<file path="config.mk">
export PLATFORM = ihp-sg13g2
export DESIGN_NAME = minterm_lut
export DESIGN_NICKNAME = d
export VERILOG_FILES = /design/src/rtl/minterm_lut.sv
export SDC_FILE = /design/constraint.sdc
export NUM_CORES = 1
export LEC_CHECK = 0
export BUFFER_PORTS_ARGS = -buffer_cell sg13g2_buf_2
export CAP_MARGIN = 20
export CORE_MARGIN = 30
export CORE_UTILIZATION = 45
export DETAILED_ROUTE_END_ITERATION = 8
export PLACE_DENSITY = 0.74
export SKIP_CTS_REPAIR_TIMING = 1
export SLEW_MARGIN = 20
export SYNTH_ARGS = -nofsm -noshare
export SYNTH_HDL_FRONTEND = slang
export SYNTH_SLANG_ARGS = --single-unit
</file>
<file path="constraint.sdc">
create_clock -name clk -period 1.35 [get_ports clk]
set_input_delay 0.3375 -clock clk [delete_from_list [all_inputs] [get_ports clk]]
set_output_delay 0.3375 -clock clk [all_outputs]
set_load 0.01 [all_outputs]
</file>
<file path="src/rtl/minterm_lut.sv">
// Loadable N-input truth table with single-cycle evaluation and a scan FSM that lists the true minterms.
// Define MINTERM_LUT_COUNT_EN to make ones_count track popcount(table); otherwise ones_count is 0.
module minterm_lut #(
  parameter int N = 5,
  parameter logic [(1<<N)-1:0] INIT = 32'h7F304C3F
) (
  input  logic         clk,
  input  logic         reset_n,
  input  logic         load_en,
  input  logic         load_bit,
  input  logic         in_valid,
  input  logic [N-1:0] in_vec,
  output logic         out_valid,
  output logic         f,
  input  logic         scan_start,
  output logic         scan_busy,
  output logic         scan_valid,
  output logic [N-1:0] scan_idx,
  output logic         scan_done,
  output logic [N:0]   ones_count
);
  localparam int DEPTH = 1 << N;

  typedef enum logic [1:0] {IDLE, SCAN, DONE} state_t;

  state_t           state, state_nxt;
  logic [DEPTH-1:0] tbl;
  logic [N-1:0]     idx;
  logic             idx_last, hit, done_nxt;

  assign idx_last  = &idx;
  assign scan_busy = (state != IDLE);

  always_ff @(posedge clk or negedge reset_n) begin
    if (!reset_n) state <= IDLE;
    else          state <= state_nxt;
  end

  always_comb begin
    state_nxt = state;
    case (state)
      IDLE:    if (scan_start) state_nxt = SCAN;
      SCAN:    if (idx_last)   state_nxt = DONE;
      DONE:                    state_nxt = IDLE;
      default:                 state_nxt = IDLE;
    endcase
  end

  always_comb begin
    hit      = (state == SCAN) && tbl[idx];
    done_nxt = (state == DONE);
  end

  // Index stops at the last minterm; it is re-armed only by a fresh start.
  always_ff @(posedge clk or negedge reset_n) begin
    if (!reset_n)                          idx <= '0;
    else if (state == IDLE && scan_start)  idx <= '0;
    else if (state == SCAN && !idx_last)   idx <= idx + 1'b1;
  end

  always_ff @(posedge clk or negedge reset_n) begin
    if (!reset_n) begin
      scan_valid <= 1'b0;
      scan_idx   <= '0;
      scan_done  <= 1'b0;
    end else begin
      scan_valid <= hit;
      scan_done  <= done_nxt;
      if (hit) scan_idx <= idx;
    end
  end

  // Table is frozen while the scan owns it so the reported list stays coherent.
  always_ff @(posedge clk or negedge reset_n) begin
    if (!reset_n)                    tbl <= INIT;
    else if (load_en && !scan_busy)  tbl <= {load_bit, tbl[DEPTH-1:1]};
  end

  always_ff @(posedge clk or negedge reset_n) begin
    if (!reset_n) begin
      out_valid <= 1'b0;
      f         <= 1'b0;
    end else begin
      out_valid <= in_valid;
      if (in_valid) f <= tbl[in_vec];
    end
  end

`ifdef MINTERM_LUT_COUNT_EN
  function automatic logic [N:0] popcount(input logic [DEPTH-1:0] v);
    logic [N:0] c;
    c = '0;
    for (int i = 0; i < DEPTH; i++) c = c + (N+1)'(v[i]);
    return c;
  endfunction

  always_ff @(posedge clk or negedge reset_n) begin
    if (!reset_n) ones_count <= popcount(INIT);
    else          ones_count <= popcount(tbl);
  end
`else
  assign ones_count = '0;
`endif

endmodule

</file>
=== After elaboration in Yosys (flattened, before gate mapping) ===
Index checks and enable logic that the tools add are counted.

* $add $sub $neg: 1
* $lt $le $gt $ge: 2
* Eq/ne operators: 4
* Mux-type cells: 9
* Reductions and logical operators: 11

{| class="wikitable"
|+ Operators by type and width
! operator !! count
|-
| $lt A5 B6 Y1 const B || 2
|-
| $bmux W1 S5 || 2
|-
| $mux W5 || 2
|-
| $add A5 B1 Y5 const B || 1
|-
| $reduce_and A5 Y1 || 1
|-
| $logic_and A1 B1 Y1 || 4
|-
| $mux W2 || 2
|-
| $ne A2 B2 Y1 const B || 2
|-
| $pmux W2 S2 || 1
|-
| $reduce_bool A2 Y1 || 2
|-
| $eq A2 B1 Y1 const B || 1
|-
| $eq A2 B2 Y1 const B || 1
|-
| $logic_not A1 Y1 || 2
|-
| $logic_not A2 Y1 || 1
|-
| $mux W1 || 2
|-
| $reduce_and A2 Y1 || 1
|}

* Register bits: 48
* Input bits: 11
* Output and inout bits: 16
* Logic and storage cells: 35

=== Logic depth before layout (Yosys ltp) ===
* Depth in word-level cells: 5
* Depth in mapped cells: 9
* Gate-level depth less buffers: 6

=== Least setup slack after synthesis ===
OpenSTA, ideal clock, no wires.

* Path kind: input to register
* From: input port in_vec[0]
* To: register f
* Library setup time: 0.122 ns
* Arrival: 1.195 ns
* Data required time: 1.228 ns
* Setup slack: 0.032 ns
* Stages on the path: 6
* Buffers on the path: 1
* Cells stage by stage: buf_1 > mux2_1 > mux4_1 > mux2_1 > mux2_1 > a21oi_1

* Cells in the longest elaborated chain, start to end: 2

{| class="wikitable"
|+ RTL lines
! element !! RTL line !! text
|-
| start: declaration || 12 || <nowiki>input logic [N-1:0] in_vec,</nowiki>
|-
| $bmux W1 S5 || 85 || <nowiki>if (in_valid) f <= tbl[in_vec];</nowiki>
|-
| $mux W1 (not written as such) || 85 ||
|-
| end signal: assignment || 85 ||
|-
| end: declaration || 14 || <nowiki>output logic f,</nowiki>
|}

Every way passes these cells. The select of a mux whose other input is x is not followed.
A chain may end at the register's enable or synchronous reset.

=== Final worst setup path ===
* From: register idx[1]
* To: register scan_idx[2]

* Cells in the longest elaborated chain, start to end: 3

{| class="wikitable"
|+ RTL lines
! element !! RTL line !! text
|-
| start: declaration || 28 || <nowiki>logic [N-1:0] idx;</nowiki>
|-
| start signal: assignment || 58 || <nowiki>else if (state == SCAN && !idx_last) idx <= idx + 1'b1;</nowiki>
|-
| $bmux W1 S5 || 50 || <nowiki>hit = (state == SCAN) && tbl[idx];</nowiki>
|-
| $mux W1 (not written as such) || 50 ||
|-
| $logic_and A1 B1 Y1 || 50 ||
|-
| end signal: assignment || 69 || <nowiki>if (hit) scan_idx <= idx;</nowiki>
|-
| end: declaration || 18 || <nowiki>output logic [N-1:0] scan_idx,</nowiki>
|}

Every way passes these cells. The select of a mux whose other input is x is not followed.

==> impl_metrics.json <==
{
  "status": "completed",
  "r2r_cells": 6,
  "h-tree-depth": 3,
  "wire_per_inst_um": 29.2,
  "hold_viol_final": 0,
  "port_buffers": 20,
  "syn_inst": 206,
  "core_um2": 9770,
  "worstMarginPinSlew_ns": 0.221,
  "die_h_um": 160,
  "rows": 26,
  "drv_fanout": 0,
  "nWellTaps": 0,
  "overflow": 0,
  "ios": 27,
  "worstPathMaxFanout": 6,
  "netlist.area_leader.share_pct": 52.4,
  "drtIter0Drc": 81,
  "finalNetCount": 258,
  "finalClockSkew_ns": 0.00433,
  "clkTransAtPathRegs_ns": 0.04,
  "crit_slowest_cell": "mux4_1",
  "min_period_over_period_pct": 93.8,
  "cts_made_buffers": 9,
  "ir_drop_uv": 5850,
  "crit_start": "idx[1]",
  "chipWidth_um": 160,
  "grt_pass1_vias": 1651,
  "ys_ff_latch": 48,
  "ys_seq_area_share_pct": 52.4,
  "slowest_delay_ns": 0.25,
  "ys_types": 27,
  "crit_path_end_kind": "register",
  "grt_first_pass_wirelength_um": 10900,
  "relSlewSlack_pct": 91.2,
  "hpwl_um": 5620,
  "crit_path_cell_trace": "buf_1 > mux4_1 > mux2_2 > nand3b_1 > a21o_2 > mux2_1",
  "holdPathStages": 1,
  "synth_area_leader_cell": "dfrbpq_1",
  "startpoint_type": "register",
  "dieArea_um2": 25600,
  "setup_slack_ns": 0.0837,
  "clk_path_buf_depth": 2,
  "viasPerCell": 6.46,
  "p_per_area_nw_per_um2": 1130,
  "syn_area_um2": 4490,
  "max_freq_mhz": 790,
  "initial_core_util_pct": 46.0,
  "cts_tree": "built",
  "min_from": "in_valid",
  "area_growth_pct": 7.31,
  "fin_crit_ns": 1.27,
  "synth_area_leaders": "dfrbpq_1, mux4_1, mux2_1",
  "antenna_found_initial": 0,
  "drt-total-wl_um": 7170,
  "clock_latency_ns": 0.23,
  "drt_first_pass_iters": 4,
  "ant_nets": 0,
  "yosysWarnings": 1,
  "cts_num_sinks": 48,
  "grt_max_degree": 9,
  "arrival_ns": 1.38,
  "drc_errors": 0,
  "setup-tns-final_ns": 0,
  "cp.required_ns": 1.47,
  "root_buffer": "buf_4",
  "drive_gt1_share_pct": 17.6,
  "slew_viol_final": 0,
  "worstReg2RegStart": "idx[1]",
  "rsz0062_at_grt": "false",
  "drv_cap": 0,
  "path_class": "reg -> reg",
  "diodes": 0,
  "power_leakage_nw": 337,
  "hold_path_class": "in -> reg",
  "gp_congestion": 0.504,
  "pre_cts_ws_ns": -0.00296,
  "via_count": 1583,
  "avgSynthCellArea_um2": 21.8,
  "grt.total_usage_pct": 3.80,
  "setup_viol": 0
}
==> power breakdown <==
part	internal [mW]	total, mW	switching, mW
logic	1.04	1.68	0.638
registers	2.81	3.24	0.421
clock network	0.245	0.532	0.288
==> Yosys cell counts (all sizes together) <==
library cell / n
mux2: 31
a21oi: 7
nand4: 4
nor3: 1
nor2b: 3
nand2b: 4
o21ai: 14
or2: 4
mux4: 14
tielo: 1
nand3: 2
inv: 12
xor2: 2
xnor2: 1
nand3b: 2
dfrbpq: 48
a21o: 3
buf: 20
and2: 2
nand2: 17
nor2: 14
==> placed cells by master (no fill, tap or decap), drive strengths merged, types with 3 or more instances in the layout <==
cell / synthesis / final
mux2: 31 / 31
nor2: 14 / 14
nand4: 4 / 4
buf: 20 / 54
tielo: 1 / 6
o21ai: 14 / 14
inv: 12 / 12
a21o: 3 / 3
dfrbpq: 48 / 48
mux4: 14 / 14
nand2: 17 / 17
nand2b: 4 / 4
nor2b: 3 / 3
a21oi: 7 / 7
or2: 4 / 4
==> layer usage <==
layer / up-vias / wire length [µm] / track usage (%) / share of wire [%]
Metal5: - / 0 / 0 / 0
Metal4: 0 / 127 / 0 / 1.8
Metal1: 834 / - / - / -
Metal3: 24 / 3420 / 6.62 / 48
Metal2: 725 / 3620 / 8.80 / 51
==> final timing paths <==
kind,end,slack [ns]
max,scan_idx[2],0.08
min in group asynchronous,tbl[24],0.34
max reg2reg,scan_idx[2],0.08
max in group asynchronous,tbl[9],0.70
min,out_valid,0.20
min reg2reg,scan_done,0.27
==> worst max-delay path: cells and delay by family, from the launching register on <==
kind / cells / cell delay (ns)
AOI/OAI and AO/OA: 1 / 0.16
and+or+nand+nor: 1 / 0.06
buffers and inverters: 1 / 0.14
muxes: 3 / 0.56
DFF: 1 / 0.23
==> kinds of logic after synthesis <==
group / share of synthesized area, %
AND/OR/NAND/NOR: 9.98
multiplexers: 24.5
AO/OA/AOI/OAI: 5.09
buffers and inverters: 6.95
other: 0.162
flip-flops: 52.4
XOR/XNOR: 0.970
==> metrics by stage <==
step | power (mW) | instances | util [%] | hold WS (ns) | cell area [µm²]
floorplan | 4.62 | 211 | - | 0.240 | 4530
global placement | 4.88 | 236 | 47.9 | 0.245 | 4680
detailed placement | 4.92 | 236 | 47.9 | 0.254 | 4680
CTS | 5.46 | 245 | 49.3 | 0.199 | 4810
global route | 5.72 | 245 | 49.3 | 0.184 | 4820
finish | 5.45 | 245 | 49.3 | 0.205 | 4820
==> final cells by class <==
type | instances | area [µm²]
multi-input cells | 125 | 1820
tie cells | 6 | 43.5
flip-flops and latches | 48 | 2350
clock buffers | 9 | 131
inverters | 12 | 65.3
repair buffers | 45 | 405
fillers | 541 | 4950
==> registers in the layout, summed over array words and instances (netlist names) <==
register / count
out_valid: 1
scan_idx: 5
state: 2
f: 1
scan_done: 1
idx: 5
tbl: 32
scan_valid: 1
(Power assumes the default switching activity.)
